$ cat config.mk
export PLATFORM = asap7
export DESIGN_NAME = prep_scheduler
export DESIGN_NICKNAME = d
export VERILOG_FILES = /design/src/rtl/prep_scheduler.sv
export SDC_FILE = /design/constraint.sdc
export NUM_CORES = 1
export LEC_CHECK = 0
export BUFFER_PORTS_ARGS = -buffer_cell BUFx2_ASAP7_75t_R
export CORE_ASPECT_RATIO = 1.1
export CORE_MARGIN = 2
export CORE_UTILIZATION = 25
export CORNER = TC
export CTS_CLUSTER_SIZE = 24
export DETAILED_ROUTE_END_ITERATION = 12
export GPL_TIMING_DRIVEN = 0
export PLACE_DENSITY_LB_ADDON = 0.3
export SETUP_SLACK_MARGIN = 30.0
export SYNTH_ARGS = -nofsm -noshare
export SYNTH_HDL_FRONTEND = slang
export SYNTH_SLANG_ARGS = --single-unit
export TNS_END_PERCENT = 10
$ cat constraint.sdc
# times in ps, capacitances in fF
create_clock -name clk -period 310 [get_ports clk]
set_input_delay 46.5 -clock clk [delete_from_list [all_inputs] [get_ports clk]]
set_output_delay 46.5 -clock clk [all_outputs]
set_load 2 [all_outputs]
$ cat src/rtl/prep_scheduler.sv
// Sequences dirty shapes through the shared trig/rotate unit once per vblank.
// One pass issues load, waits LAT cycles, then commits, per pending shape.
module prep_scheduler #(
    parameter int MAXSHP = 16,
    parameter int IDW    = 4,
    parameter int LAT    = 4
) (
    input  logic              clk,
    input  logic              rst,
    input  logic              endframe,
    input  logic [MAXSHP-1:0] dirty_set,
    input  logic              force_all,
    input  logic              hold,
    output logic              ld_en,
    output logic [IDW-1:0]    ld_id,
    output logic              wr_en,
    output logic [IDW-1:0]    wr_id,
    output logic              busy,
    output logic              done,
    output logic              overrun
);

    typedef enum logic [2:0] {
        S_IDLE,
        S_LOAD,
        S_WAIT,
        S_COMMIT,
        S_FINISH
    } state_t;

    localparam logic [3:0]        LAST_WAIT = 4'(LAT - 1);
    localparam logic [MAXSHP-1:0] ONE       = {{(MAXSHP-1){1'b0}}, 1'b1};

    state_t            r_state;
    logic [MAXSHP-1:0] r_pending;
    logic [MAXSHP-1:0] r_active;
    logic [3:0]        r_cnt;

    logic [MAXSHP-1:0] w_fresh;
    logic [MAXSHP-1:0] w_snap;
    logic              w_start;

    function automatic logic [IDW-1:0] f_lowest(input logic [MAXSHP-1:0] m);
        f_lowest = '0;
        for (int i = MAXSHP - 1; i >= 0; i--) begin
            if (m[i]) f_lowest = IDW'(i);
        end
    endfunction

    // Clears the lowest set bit, i.e. the shape just handed to the unit.
    function automatic logic [MAXSHP-1:0] f_drop(input logic [MAXSHP-1:0] m);
        f_drop = m & (m - ONE);
    endfunction

    assign w_fresh = dirty_set | (force_all ? {MAXSHP{1'b1}} : {MAXSHP{1'b0}});
    assign w_snap  = r_pending | dirty_set;
    assign w_start = endframe & ~hold & (|w_snap);
    assign busy    = (r_state != S_IDLE);

    always_ff @(posedge clk) begin
        if (rst) begin
            r_state   <= S_IDLE;
            r_pending <= '1;
            r_active  <= '0;
            r_cnt     <= '0;
            ld_en     <= 1'b0;
            ld_id     <= '0;
            wr_en     <= 1'b0;
            wr_id     <= '0;
            done      <= 1'b0;
            overrun   <= 1'b0;
        end else begin
            ld_en     <= 1'b0;
            wr_en     <= 1'b0;
            done      <= 1'b0;
            r_pending <= r_pending | w_fresh;
            if (endframe && r_state != S_IDLE) overrun <= 1'b1;
            unique case (r_state)
                S_IDLE: begin
                    if (w_start) begin
                        r_state   <= S_LOAD;
                        ld_en     <= 1'b1;
                        ld_id     <= f_lowest(w_snap);
                        r_active  <= f_drop(w_snap);
                        r_pending <= w_fresh;
                    end
                end
                S_LOAD: begin
                    r_state <= S_WAIT;
                    r_cnt   <= '0;
                end
                S_WAIT: begin
                    if (r_cnt == LAST_WAIT) begin
                        r_state <= S_COMMIT;
                        r_cnt   <= '0;
                        wr_en   <= 1'b1;
                        wr_id   <= ld_id;
                    end else begin
                        r_cnt <= r_cnt + 4'd1;
                    end
                end
                S_COMMIT: begin
                    if (|r_active) begin
                        r_state  <= S_LOAD;
                        ld_en    <= 1'b1;
                        ld_id    <= f_lowest(r_active);
                        r_active <= f_drop(r_active);
                    end else begin
                        r_state <= S_FINISH;
                        done    <= 1'b1;
                    end
                end
                S_FINISH: begin
                    r_state <= S_IDLE;
                end
                default: begin
                    r_state <= S_IDLE;
                end
            endcase
        end
    end

endmodule

$ cat asap7_excerpts/config.mk
# Excerpt of asap7/config.mk
# A value set with ?= is a default, which the design's own settings replace.
export DONT_USE_CELLS          = *x1p*_ASAP7* *xp*_ASAP7*
export DONT_USE_CELLS          += SDF* ICG*
export IO_PLACER_H             ?= M4
export IO_PLACER_V             ?= M5
export PLACE_DENSITY ?= 0.60
export MIN_ROUTING_LAYER       ?= M2
export MIN_CLK_ROUTING_LAYER   ?= M4
export MAX_ROUTING_LAYER       ?= M7
$ cat asap7_excerpts/tech.lef
# Excerpt of asap7/lef/asap7_tech_1x_201209.lef
LAYER M1
  TYPE ROUTING ;
  DIRECTION VERTICAL ;
  PITCH 0.036 ;
  WIDTH 0.018 ;
END M1
LAYER M2
  TYPE ROUTING ;
  DIRECTION HORIZONTAL ;
  WIDTH 0.018 ;
  PITCH 0.045 0.036 ;
END M2
LAYER M3
  TYPE ROUTING ;
  DIRECTION VERTICAL ;
  PITCH 0.036 ;
  WIDTH 0.018 ;
END M3
LAYER M4
  TYPE ROUTING ;
  DIRECTION HORIZONTAL ;
  PITCH 0.048 ;
  WIDTH 0.024 ;
END M4
LAYER M5
  TYPE ROUTING ;
  DIRECTION VERTICAL ;
  PITCH 0.048 ;
  WIDTH 0.024 ;
END M5
LAYER M6
  TYPE ROUTING ;
  DIRECTION HORIZONTAL ;
  PITCH 0.064 ;
  WIDTH 0.032 ;
END M6
LAYER M7
  TYPE ROUTING ;
  DIRECTION VERTICAL ;
  PITCH 0.064 ;
  WIDTH 0.032 ;
  TYPE ROUTING ;
  DIRECTION VERTICAL ;
END M7
# Excerpt of asap7/lef/asap7sc7p5t_28_R_1x_220121a.lef
SITE asap7sc7p5t
  CLASS CORE ;
  SIZE 0.054 BY 0.270 ;
END asap7sc7p5t
$ cat asap7_excerpts/setRC.tcl
# Excerpt of asap7/setRC.tcl
# kohm/um and fF/um, for estimates until the routed wires are extracted.
set_layer_rc -layer M2 -resistance 4.62311E-02 -capacitance 1.84542E-01
set_layer_rc -layer M3 -resistance 3.63251E-02 -capacitance 1.53955E-01
set_layer_rc -layer M4 -resistance 2.03083E-02 -capacitance 1.89434E-01
set_layer_rc -layer M5 -resistance 1.93005E-02 -capacitance 1.71593E-01
set_layer_rc -layer M6 -resistance 1.18619E-02 -capacitance 1.76146E-01
set_layer_rc -layer M7 -resistance 1.25311E-02 -capacitance 1.47030E-01
set_wire_rc -signal -resistance 3.23151E-02 -capacitance 1.73323E-01
set_wire_rc -clock -resistance 5.13971E-02 -capacitance 1.44549E-01
$ cat asap7_excerpts/cells.lib
/* An excerpt, not the whole library; the values are those that the flow read. It holds, for a
   selection of cell families, the type with the most instances after synthesis of the first run. It
   also covers part of the worst setup path after layout of the first run. Some of that path's arcs
   have their delay table, with only the index points near the path's slews and loads. Where several
   tables fit an arc's edges, the slowest sets its delay; tables that set no delay on this path are
   left out. Units and nominal conditions, the same in each file, are given once. Other cells,
   attributes and tables are omitted. */
/* asap7/lib/NLDM/asap7sc7p5t_AO_RVT_TT_nldm_211120.lib.gz */
library (asap7sc7p5t_AO_RVT_TT_nldm_211120) {
  delay_model : table_lookup;
  capacitive_load_unit (1,ff);
  leakage_power_unit : "1pW";
  time_unit : "1ps";
  voltage_unit : "1V";
  input_threshold_pct_fall : 50;
  input_threshold_pct_rise : 50;
  nom_temperature : 25;
  nom_voltage : 0.7;
  output_threshold_pct_fall : 50;
  output_threshold_pct_rise : 50;
  slew_lower_threshold_pct_fall : 10;
  slew_lower_threshold_pct_rise : 10;
  slew_upper_threshold_pct_fall : 90;
  slew_upper_threshold_pct_rise : 90;
  operating_conditions (PVT_0P7V_25C) {
    process : 1;
    temperature : 25;
    voltage : 0.7;
  }
  lu_table_template (delay_template_7x7_x1) {
    variable_1 : input_net_transition;
    variable_2 : total_output_net_capacitance;
  }
  cell (AO21x1_ASAP7_75t_R) {
    area : 0.08748;
    leakage_power () {
      value : 121.333;
    }
    pin (Y) {
      direction : output;
      function : "(A1 * A2) + (B)";
      max_capacitance : 46.08;
    }
    pin (A1) {
      direction : input;
      capacitance : 0.556025;
    }
    pin (A2) {
      direction : input;
      capacitance : 0.57002;
    }
    pin (B) {
      direction : input;
      capacitance : 0.570737;
    }
  }
  cell (AO21x2_ASAP7_75t_R) {
    area : 0.10206;
    pin (Y) {
      direction : output;
      function : "(A1 * A2) + (B)";
      max_capacitance : 92.16;
      timing () {
        related_pin : "B";
        timing_sense : positive_unate;
        timing_type : combinational;
        when : "(!A1 * A2)";
        cell_fall (delay_template_7x7_x1) {
          index_1 ("10, 20, 40");
          index_2 ("2.88, 5.76, 11.52, 23.04");
          values ( \
            "30.1124, 35.8648, 45.9498, 64.9904", \
            "32.6963, 38.4512, 48.5355, 67.5817", \
            "37.5864, 43.2999, 53.4148, 72.4574" \
          );
        }
      }
    }
    pin (A1) {
      direction : input;
      capacitance : 0.556339;
    }
    pin (A2) {
      direction : input;
      capacitance : 0.5718;
    }
    pin (B) {
      direction : input;
      capacitance : 0.572446;
    }
  }
}
/* asap7/lib/NLDM/asap7sc7p5t_INVBUF_RVT_TT_nldm_220122.lib.gz */
library (asap7sc7p5t_INVBUF_RVT_TT_nldm_211120) {
  lu_table_template (delay_template_7x7_x1) {
    variable_1 : input_net_transition;
    variable_2 : total_output_net_capacitance;
  }
  cell (BUFx6f_ASAP7_75t_R) {
    area : 0.1458;
    pin (Y) {
      direction : output;
      function : "A";
      max_capacitance : 184.32;
      timing () {
        related_pin : "A";
        timing_sense : positive_unate;
        timing_type : combinational;
        cell_rise (delay_template_7x7_x1) {
          index_1 ("20, 40");
          index_2 ("2.88, 5.76");
          values ( \
            "19.7255, 22.1322", \
            "24.7103, 27.1907" \
          );
        }
      }
    }
    pin (A) {
      direction : input;
      capacitance : 1.20287;
    }
  }
  cell (INVx1_ASAP7_75t_R) {
    area : 0.04374;
    leakage_power () {
      value : 51.1588;
    }
    pin (Y) {
      direction : output;
      function : "!A";
      max_capacitance : 46.08;
    }
    pin (A) {
      direction : input;
      capacitance : 0.619928;
    }
  }
}
/* asap7/lib/NLDM/asap7sc7p5t_OA_RVT_TT_nldm_211120.lib.gz */
library (asap7sc7p5t_OA_RVT_TT_nldm_211120) {
  lu_table_template (delay_template_7x7_x1) {
    variable_1 : input_net_transition;
    variable_2 : total_output_net_capacitance;
  }
  cell (OA21x2_ASAP7_75t_R) {
    area : 0.10206;
    pin (Y) {
      direction : output;
      function : "(A1 * B) + (A2 * B)";
      max_capacitance : 92.16;
      timing () {
        related_pin : "B";
        timing_sense : positive_unate;
        timing_type : combinational;
        when : "(A1 * !A2)";
        cell_rise (delay_template_7x7_x1) {
          index_1 ("5, 10");
          index_2 ("1.44, 2.88");
          values ( \
            "21.7928, 25.4705", \
            "22.9436, 26.6196" \
          );
        }
      }
    }
    pin (A1) {
      direction : input;
      capacitance : 0.554684;
    }
    pin (A2) {
      direction : input;
      capacitance : 0.584891;
    }
    pin (B) {
      direction : input;
      capacitance : 0.572654;
    }
  }
}
/* asap7/lib/NLDM/asap7sc7p5t_SEQ_RVT_TT_nldm_220123.lib */
library (asap7sc7p5t_SEQ_RVT_TT_nldm_220123) {
  cell (DFFHQNx1_ASAP7_75t_R) {
    area : 0.2916;
    leakage_power () {
      value : 229.737;
    }
    pin (QN) {
      direction : output;
      function : "IQN";
      max_capacitance : 46.08;
    }
    pin (CLK) {
      direction : input;
      capacitance : 0.474736;
    }
    pin (D) {
      direction : input;
      capacitance : 0.558822;
    }
    ff (IQN,IQNN) {
      clocked_on : "CLK";
      next_state : "!D";
    }
  }
}
/* asap7/lib/NLDM/asap7sc7p5t_SIMPLE_RVT_TT_nldm_211120.lib.gz */
library (asap7sc7p5t_SIMPLE_RVT_TT_nldm_211120) {
  lu_table_template (delay_template_7x7_x1) {
    variable_1 : input_net_transition;
    variable_2 : total_output_net_capacitance;
  }
  cell (NAND2x2_ASAP7_75t_R) {
    area : 0.1458;
    pin (Y) {
      direction : output;
      function : "(!A) + (!B)";
      max_capacitance : 92.16;
      timing () {
        related_pin : "B";
        timing_sense : negative_unate;
        timing_type : combinational;
        cell_fall (delay_template_7x7_x1) {
          index_1 ("20, 40");
          index_2 ("1.44, 2.88, 5.76");
          values ( \
            "10.3667, 13.2746, 17.8812", \
            "13.0418, 17.0663, 23.338" \
          );
        }
      }
    }
    pin (A) {
      direction : input;
      capacitance : 1.92205;
    }
    pin (B) {
      direction : input;
      capacitance : 2.03952;
    }
  }
  cell (OR3x1_ASAP7_75t_R) {
    area : 0.08748;
    leakage_power () {
      value : 98.7865;
    }
    pin (Y) {
      direction : output;
      function : "(A) + (B) + (C)";
      max_capacitance : 46.08;
    }
    pin (A) {
      direction : input;
      capacitance : 0.591509;
    }
    pin (B) {
      direction : input;
      capacitance : 0.553062;
    }
    pin (C) {
      direction : input;
      capacitance : 0.553348;
    }
  }
  cell (OR3x2_ASAP7_75t_R) {
    area : 0.10206;
    pin (Y) {
      direction : output;
      function : "(A) + (B) + (C)";
      max_capacitance : 92.16;
      timing () {
        related_pin : "B";
        timing_sense : positive_unate;
        timing_type : combinational;
        cell_fall (delay_template_7x7_x1) {
          index_1 ("5, 10");
          index_2 ("1.44, 2.88, 5.76");
          values ( \
            "34.2486, 38.3978, 45.0231", \
            "35.4206, 39.5707, 46.188" \
          );
        }
      }
    }
    pin (A) {
      direction : input;
      capacitance : 0.59146;
    }
    pin (B) {
      direction : input;
      capacitance : 0.551112;
    }
    pin (C) {
      direction : input;
      capacitance : 0.58047;
    }
  }
}
### Use of the excerpt's cells after synthesis of the first run

Instances and area:

| library cell | count | total area (sq um) |
|---|---|---|
| INVx1 | 54 | 2.362 |
| DFFHQNx1 | 50 | 14.580 |
| AO21x1 | 33 | 2.887 |
| OR3x1 | 28 | 2.449 |
| OA21x2 | 10 | 1.021 |
| BUFx6f | 2 | 0.292 |
| NAND2x2 | 2 | 0.292 |
| AO21x2 | 2 | 0.204 |
| other types (22) | 163 | 16.548 |
| total | 344 | 40.634 |

### Worst setup path after layout of the first run, arc by arc

Loads are pin plus wire capacitance. Wire resistance can move a delay away from a plain table lookup.

| launch | value |
|---|---|
| kind | flip-flop to flip-flop |
| launch clock arrival | 57.0 ps |

Arcs:

| library cell | pins | edges | input wire delay (ps) | input transition (ps) | load (fF) | cell delay (ps) | output arrival (ps) |
|---|---|---|---|---|---|---|---|
| DFFHQNx1 | CLK to QN | rise to rise | 0.0 | 25.3 | 2.78 | 65.5 | 122.5 |
| NAND2x2 | B to Y | rise to fall | 0.2 | 36.6 | 1.43 | 12.5 | 135.2 |
| OR2x2 | A to Y | fall to fall | 0.1 | 14.1 | 1.39 | 25.6 | 161.0 |
| BUFx6f | A to Y | fall to fall | 0.1 | 10.9 | 1.36 | 16.8 | 177.9 |
| OR3x2 | B to Y | fall to fall | 0.1 | 6.2 | 2.68 | 37.8 | 215.8 |
| AO21x2 | B to Y | fall to fall | 0.9 | 19.6 | 6.17 | 38.6 | 255.3 |
| NAND2x2 | B to Y | fall to rise | 1.0 | 28.2 | 5.12 | 24.2 | 280.4 |
| BUFx6f | A to Y | rise to rise | 0.4 | 31.0 | 4.40 | 23.6 | 304.4 |
| OA21x2 | A2 to Y | rise to rise | 0.4 | 11.8 | 0.64 | 20.4 | 325.3 |
| OA21x2 | B to Y | rise to rise | 0.0 | 9.8 | 0.63 | 20.8 | 346.1 |

| at the end point | value |
|---|---|
| arrival | 346.2 ps |
| required time | 357.8 ps |
| slack | 11.6 ps |

==> impl_metrics.ini, run 1 <==
[power_and_ir_drop]
irDropWorstVdd_mv = 1.89
p_seq_share_pct = 53.5
comb_power_share_pct = 22.0
p_leak_nw = 44.9
power.density_nw_per_um2 = 7840
internal_power_w = 0.000276
p_clk_share_pct = 24.5
switching_share_pct = 28.2
p_switching_w = 0.000109

[timing]
fin_worst_skew_ps = 4.85
hold_violations = 0
setup_viol = 0
period_share_pct = 96.3
slew_viol_final = 0
max_freq_mhz = 3350
worst_pin_slew_ps = 99.5
slew_headroom_pct = 68.9
min_period_ps = 298
rsz0062_at_grt = true

[status]
status = finished, final reports clean

[worst_setup_path]
path_class = reg2reg
path_max_fanout = 6
r2r_cells = 9
cp.required_ps = 358
rr_startpoint = r_state[0]
critPathLaunchType = flop
critPathLaunch = r_state[0]
cp.arrival_ps = 346
end_kind = flop

[hold_path]
hold_depth = 3
hp-start = dirty_set[6]
min_path_type = in2reg

[global_routing]
grt_use_total_pct = 4.06
overflow = 0
grt_pass1_wl_mm = 1.51
grt_pass1_vias = 3030
grt_max_degree = 14

[die]
row_count = 48
core_area_um2 = 157
die_h_um = 17.4
ios = 34
initial_core_util_pct = 25.9
die_w_um = 16.2
die_area_um2 = 281

[logic_synthesis]
yosys.cell_count.top_type = INVx1
synth_area_per_cell_um2 = 0.118
ys_seq_elements = 50
ys_top_cells_by_count = INVx1 (54), DFFHQNx1 (50), AO21x1 (33), OR3x1 (28), AND3x1 (20)
synthTopCellsByArea = DFFHQNx1 (36%), AO21x1 (7.1%), OR3x1 (6.0%), INVx1 (5.8%), AND3x1 (4.3%)
syn_nets = 365
postSynth.asyncResetShare_pct = 0
synth_area_um2 = 40.6
ys.flop_type = DFFHQNx1
synth_cells = 344
yosysTopAreaCell = DFFHQNx1
yosys_warnings = 1
ys_seq_area_share_pct = 35.9
yosysTopAreaCellShare_pct = 35.9
yosysUniqueCellTypes = 30

[drt]
firstDrtPassIters = 4
drc_errors = 0
post_drt_wl_per_cell_um = 1.89
wl_um = 956
drtIter0Drc = 46
via_per_inst = 6.57
via_count = 3331
antenna_left = 0

[cts]
cts_sinks = 50
cts.reportedPaths.clkPinSlew_ps = 27
clockBufferDepth = 2
tritoncts = built
htreeDepth = 2
clockRootBuffer = BUFx4
clk_latency_ps = 60
cts_hold_buf = 0
cts_buffers = 5

[cells_and_area]
instances_no_fill = 507
drive_gt1_share_pct = 33.8
fin_area_um2 = 49.1
fin_nets = 433
n_fill_cell = 765
diodes = 0
syn_to_final_growth_pct = 20.9

[place]
gp_congestion = 0.545
io_buffers = 33
place_inst = 473
dpl_cell_area_um2 = 45.8
dp_hpwl_um = 709

[job]
max_cap_viol_count = 0
## flip-flops by register name (all words and copies together), names as in the netlist
name and count:
done 1, ld_en 1, ld_id 4, overrun 1, r_active 15, r_cnt 4
r_pending 16, r_state 3, wr_en 1, wr_id 4
## critical path, cell delays in order (launching register included)
cell,delay [ps]
DFFHQNx1,66
NAND2x2,13
OR2x2,26
BUFx6f,17
OR3x2,38
AO21x2,39
NAND2x2,24
BUFx6f,24
OA21x2,20
OA21x2,21
## logic make-up (layout without fill, tap and decap cells)
kind of cell / after synthesis / after routing / share of synthesized area [%]
AND/OR/NAND/NOR: 129 / 129 / 29.3
AO/OA/AOI/OAI: 96 / 96 / 26.0
buffers and inverters: 69 / 136 / 8.79
flip-flops: 50 / 50 / 35.9
## final timing paths
| check | to | slack, ps |
|---|---|---|
| worst max-delay path | ld_id[1] | 12 |
| worst min-delay path | r_pending[6] | 7 |
| worst max register to register | ld_id[1] | 12 |
| worst min register to register | ld_id[0] | 67 |
## layout by cell type (no fill, tap or decap), types with 4 or more instances in the layout
cell type  count
OA21x2        10
DFFHQNx1      50
AND2x2        19
INVx1         54
NOR2x1        16
OR4x1          4
BUFx6f         4
BUFx3         29
OAI21x1        8
OR3x1         27
OR2x2          5
BUFx4          5
OA211x2       10
AO32x1         7
AO21x1        33
AND4x1        13
BUFx2         40
NAND2x1       16
AO221x1       11
AOI21x1       10
AND3x1        19
## layer usage
metal / global-route usage [%] / vias to the layer above / share of wire [%] / routed length, um
M4: 1.59 / 24 / 8.9 / 85
M2: 9.64 / 1819 / 43 / 413
M1: - / 1339 / - / -
M7: 0 / - / 0 / 0
M3: 7.38 / 149 / 44 / 423
M6: 0 / 0 / 0 / 0
M5: 1.20 / 0 / 3.5 / 33
## power groups by stage
stage	Combinational [W]	Clock, W	Sequential, W
after floorplan	0.0000589	0	0.000215
after global placement	0.0000746	0	0.000217
after detailed placement	0.0000749	0	0.000217
after CTS	0.0000844	0.0000973	0.000206
after global routing	0.0000895	0.000102	0.000207
final	0.0000848	0.0000942	0.000206
## area by class of cell
class                           instances  area, um^2  area share [%]
Timing Repair Buffer                   61        4.91            10.0
Tap cell                               96        2.80            5.70
Sequential cell                        50        14.6            29.7
Multi-Input combinational cell        225        22.5            45.9
Buffer                                 12        1.12            2.29
Clock buffer                            6       0.627            1.28
Inverter                               57        2.54            5.16
## stage by stage
step | setup WS (ps) | hold WS [ps] | power (W) | util (%) | setup TNS, ps
after floorplan | -6.18 | 52.1 | 0.000274 | - | -6.18
after global placement | -35.9 | 53.9 | 0.000291 | 29.2 | -415
after detailed placement | -37.6 | 54.5 | 0.000291 | 29.2 | -455
after CTS | 10.7 | 5.80 | 0.000388 | 31.0 | 0
after global routing | 2.87 | 6.21 | 0.000398 | 31.3 | 0
final | 11.6 | 7.12 | 0.000385 | 31.3 | 0
## repair_timing
item	4_1_cts	5_1_grt
setup buffers	22	5
setup endpoints to repair	36	28
gates cloned	1	0
pin swaps	7	3
gates resized for setup	6	2
Power figures use the tool's default switching activity.
==> run 2, diff against run 1 <==
--- a/config.mk
+++ b/config.mk
@@ -14,6 +14,7 @@
 export DETAILED_ROUTE_END_ITERATION = 12
 export GPL_TIMING_DRIVEN = 0
 export PLACE_DENSITY_LB_ADDON = 0.3
+export RECOVER_POWER = 50
 export SETUP_SLACK_MARGIN = 30.0
 export SYNTH_ARGS = -nofsm -noshare
 export SYNTH_HDL_FRONTEND = slang
==> run 2 against run 1 <==
Compared with the run above:
- sequential power about the same
- die area unchanged
- core utilization about the same
- largest cell class unchanged
- largest power group unchanged
==> impl_metrics.ini, run 2 (synthesis gave the netlist of run 1 again) <==
[timing]
worst_pin_slew_ps = 99.5
slew_headroom_pct = 68.9
setup_viol = 0
slew_viol_final = 0
max_freq_mhz = 3350
period_share_pct = 96.3
hold_violations = 0
min_period_ps = 298
fin_hold_ws_ps = 7.12
fin_worst_skew_ps = 4.85
rsz0062_at_grt = true
setup_tns_ps = 0

[global_routing]
grt_use_total_pct = 4.06
grt_pass1_wl_mm = 1.51
grt_pass1_vias = 3030
grt_max_degree = 14
overflow = 0

[die]
die_h_um = 17.4
row_count = 48
core_area_um2 = 157
initial_core_util_pct = 25.9
die_w_um = 16.2
ios = 34
die_area_um2 = 281

[cells_and_area]
reg_top3 = r_pending: 16 flops, r_active: 15 flops
regMostFlops = r_pending
fin_nets = 433
instances_no_fill = 507
final_common_cell = INVx1
fin_util_pct = 31.3
syn_to_final_growth_pct = 20.8
drive_gt1_share_pct = 33.8
diodes = 0
largest_reg_flops = 16
final_cell_mix = INVx1 (54), DFFHQNx1 (50), BUFx2 (42), AO21x1 (33)

[cts]
cts_sinks = 50
htreeDepth = 2
cts_hold_buf = 0
clockRootBuffer = BUFx4
cts_buffers = 5
clockBufferDepth = 2
tritoncts = built
cts.reportedPaths.clkPinSlew_ps = 27
clk_latency_ps = 60

[place]
io_buffers = 33
place_inst = 473
dp_hpwl_um = 709
gp_congestion = 0.545

[power_and_ir_drop]
p_leak_nw = 44.8
irDropWorstVdd_mv = 1.89
finalPower_w = 0.000385
power.density_nw_per_um2 = 7840

[worst_setup_path]
rr_startpoint = r_state[0]
path_class = reg2reg
end_kind = flop
critPathLaunchType = flop
path_max_fanout = 6
cp.arrival_ps = 346
cp.required_ps = 358
critPathLaunch = r_state[0]

[drt]
via_per_inst = 6.57
via_count = 3331
firstDrtPassIters = 4
post_drt_wl_per_cell_um = 1.89
drc_errors = 0
antenna_left = 0
wl_um = 956
drtIter0Drc = 46

[hold_path]
hp-start = dirty_set[6]
min_path_type = in2reg

[job]
max_cap_viol_count = 0

[status]
status = finished, final reports clean
[run 2: changes by cell type in the layout (fill, tap and decap cells not counted)]
cell   delta
BUFx3     -2
BUFx2     +2
[run 2: path summary, 6_finish.rpt]
kind                            cells past startpoint      endpoint  slack, ps
worst max-delay path                                9      ld_id[1]         12
worst max register to register                      9      ld_id[1]         12
worst min register to register                      2      ld_id[0]         67
worst min-delay path                                3  r_pending[6]          7
[run 2: where the power goes]
| group | total [W] | leakage (nW) | internal (W) | switching (W) |
|---|---|---|---|---|
| logic | 0.0000846 | 33.1 | 0.0000411 | 0.0000435 |
| registers | 0.000206 | 11.0 | 0.000200 | 0.00000652 |
| clock network | 0.0000942 | 0.733 | 0.0000355 | 0.0000587 |
| total | 0.000385 | 44.8 | 0.000276 | 0.000109 |
[run 2: area by class of cell]
cell class	count	area [um^2]
clock buffers	6	0.627
inverters	57	2.54
well taps	96	2.80
fillers	766	108
repair buffers	61	4.88
plain buffers	12	1.12
multi-input cells	225	22.5
flip-flops and latches	50	14.6
[run 2: per-stage QoR]
step | cell area, um^2 | worst slack (ps)
floorplan | 40.6 | -6.18
global placement | 45.8 | -35.9
detailed placement | 45.8 | -37.6
CTS | 48.6 | 10.7
global route | 49.1 | 2.87
finish | 49.1 | 11.6
[run 2: metal layers]
metal  GRT usage [%]  routed length [um]  vias to the layer above
M1                 -                   -                     1339
M2              9.64                 413                     1819
M3              7.38                 423                      149
M4              1.59                  85                       24
M5              1.20                  33                        0
M6                 0                   0                        0
M7                 0                   0                        -
[run 2: critical path: stages, from the launching register on]
cell,delay (ps)
DFFHQNx1,66
NAND2x2,13
OR2x2,26
BUFx6f,17
OR3x2,38
AO21x2,39
NAND2x2,24
BUFx6f,24
OA21x2,20
OA21x2,21
[run 2: timing repair]
item	CTS	global route
gates cloned	1	0
setup endpoints to repair	36	28
gates resized for setup	6	2
pin swaps	7	3
setup buffers	22	5
==> run 3, diff against run 2 <==
--- a/config.mk
+++ b/config.mk
@@ -5,7 +5,8 @@
 export SDC_FILE = /design/constraint.sdc
 export NUM_CORES = 1
 export LEC_CHECK = 0
-export BUFFER_PORTS_ARGS = -buffer_cell BUFx2_ASAP7_75t_R
+export BUFFER_PORTS_ARGS = -buffer_cell BUFx4_ASAP7_75t_R
+export CAP_MARGIN = 30
 export CORE_ASPECT_RATIO = 1.1
 export CORE_MARGIN = 2
 export CORE_UTILIZATION = 25
==> run 3 against run 2 <==
Compared with the run above:
- clock-buffer cell count grew 2
- flip-flop and latch count is the same
- routed wire length down 0.84%
- final cell count rose by 0.59%
- combinational power rose by 3.9%
- clock power rose by 20%
- worst hold slack gained 5.0 ps
- critical path depth did not move
- sequential power about the same
==> impl_metrics.ini, run 3 (synthesis gave the netlist of run 1 again) <==
[place]
gp_congestion = 0.543
io_buffers = 33
dpl_cell_area_um2 = 46.8
place_inst = 473
dp_hpwl_um = 705

[die]
core_area_um2 = 157
ios = 34
die_area_um2 = 281
initial_core_util_pct = 25.9
die_h_um = 17.4
die_w_um = 16.2
row_count = 48

[cts]
htreeDepth = 2
cts_buffers = 5
clk_latency_ps = 60
cts_sinks = 50
tritoncts = built
cts.reportedPaths.clkPinSlew_ps = 29
clockBufferDepth = 2
clockRootBuffer = BUFx4

[worst_setup_path]
cpMaxStageDelayCell = DFFHQNx1
r2r_cells = 9
slowest_delay_ps = 66
cp.arrival_ps = 347
cp_cell_sequence = NAND2x2 -> OR2x2 -> BUFx6f -> OR3x2 -> AO21x2 -> NAND2x2 -> BUFx6f -> OA21x2 -> OA21x2
critPathTopFamily = simple AND/OR/NAND/NOR gates
crit-reg2reg-capture = ld_id[1]
cp.buffers_inverters = 2
path_max_fanout = 6
end_kind = flop
cp.required_ps = 357
path_class = reg2reg
critPathLaunchType = flop
r2r_setup_slack_ps = 10
rr_startpoint = r_state[0]

[drt]
wl_um = 948
via_count = 3338
antenna_left = 0
via_per_inst = 6.55
drc_errors = 0
post_drt_wl_per_cell_um = 1.86
firstDrtPassIters = 4
drtIter0Drc = 90

[timing]
fin_hold_ws_ps = 12.1
rsz0062_at_grt = true
min_period_ps = 300
fin_worst_skew_ps = 5.15
max_freq_mhz = 3330
hold_violations = 0
worst_pin_slew_ps = 65.3
setup_viol = 0
slew_viol_final = 0
period_share_pct = 96.8
slew_headroom_pct = 79.6

[cells_and_area]
multi_input_area_um2 = 22.6
fin_nets = 434
final_cell_mix = INVx1 (54), DFFHQNx1 (49), BUFx4 (38), AO21x1 (33), BUFx3 (30)
regMostFlops = r_pending
drive_gt1_share_pct = 35.3
reg_top3 = r_pending: 16 flops, r_active: 15 flops
syn_to_final_growth_pct = 24.3
final_common_cell = INVx1
instances_no_fill = 510
fin_area_um2 = 50.5
diodes = 0
seq_area_um2 = 14.6
n_fill_cell = 749
largest_reg_flops = 16

[hold_path]
hold_depth = 3
min_path_type = in2reg
worstHoldEndpoint = r_pending[6]
hp-start = dirty_set[6]

[power_and_ir_drop]
p_seq_share_pct = 50.8
switching_share_pct = 27.2
p_leak_nw = 47.8
p_switching_w = 0.000111
comb_power_share_pct = 21.6
irDropWorstVdd_mv = 1.94
internal_power_w = 0.000296
power.density_nw_per_um2 = 8060
p_clk_share_pct = 27.7

[status]
status = finished, final reports clean

[global_routing]
grt_max_degree = 15
grt_pass1_vias = 3007
overflow = 0
grt_use_total_pct = 4.08
grt_pass1_wl_mm = 1.51

[job]
max_cap_viol_count = 0
## run 3: how the worst max path moves through the flow
stage | startpoint | depth (start not counted) | endpoint | slack (ps)
after floorplan | r_state[1] | 9 | ld_id[1] | -6
after global placement | r_state[1] | 9 | ld_id[1] | -36
after detailed placement | r_state[1] | 9 | ld_id[1] | -35
after CTS | r_state[2] | 9 | ld_id[1] | 10
after global routing | r_state[0] | 9 | ld_id[1] | -2
final | r_state[0] | 9 | ld_id[1] | 10
## run 3: per-stage QoR
| step | total power, W | TNS (ps) | worst slack (ps) | utilization, % |
|---|---|---|---|---|
| floorplan | 0.000274 | -6.18 | -6.18 | - |
| global placement | 0.000295 | -511 | -35.8 | 29.9 |
| detailed placement | 0.000295 | -521 | -35.4 | 29.9 |
| CTS | 0.000409 | 0 | 10.5 | 31.8 |
| global route | 0.000421 | -2.26 | -2.26 | 32.2 |
| finish | 0.000407 | 0 | 10.0 | 32.2 |
## run 3: final cells by class
cell class | instances | share of cell area (%)
multi-input cells | 225 | 44.8
flip-flops and latches | 50 | 28.9
repair buffers | 62 | 11.7
well taps | 96 | 5.54
inverters | 57 | 5.02
plain buffers | 12 | 2.22
clock buffers | 8 | 1.79
## run 3: repair_timing
action / in CTS / in global routing
hold buffers: 0 / 0
gates resized for setup: 8 / 5
setup buffers: 22 / 6
setup endpoints to repair: 36 / 28
pin swaps: 7 / 5
gates cloned: 1 / 0
## run 3: routing by layer
layer / wire length (um) / part of all wire, % / vias up / GRT usage (%)
M1: - / - / 1343 / -
M2: 412 / 43 / 1818 / 9.50
M3: 431 / 45 / 157 / 7.81
M4: 81 / 8.5 / 20 / 1.53
M5: 23 / 2.4 / 0 / 0.960
M6: 0 / 0 / 0 / 0
M7: 0 / 0 / - / 0
## run 3: power by group through the flow
| stage | logic [W] | clock network [W] | registers [W] |
|---|---|---|---|
| 5_1_grt | 0.0000926 | 0.000121 | 0.000207 |
| 3_5_place_dp | 0.0000784 | 0 | 0.000217 |
| 2_1_floorplan | 0.0000589 | 0 | 0.000215 |
| 6_report | 0.0000879 | 0.000113 | 0.000207 |
| 4_1_cts | 0.0000871 | 0.000115 | 0.000207 |
| 3_3_place_gp | 0.0000782 | 0 | 0.000217 |
## run 3: worst min-delay path: stages
cell and delay, ps:
BUFx4 23, NOR2x1 12, OAI21x1 8
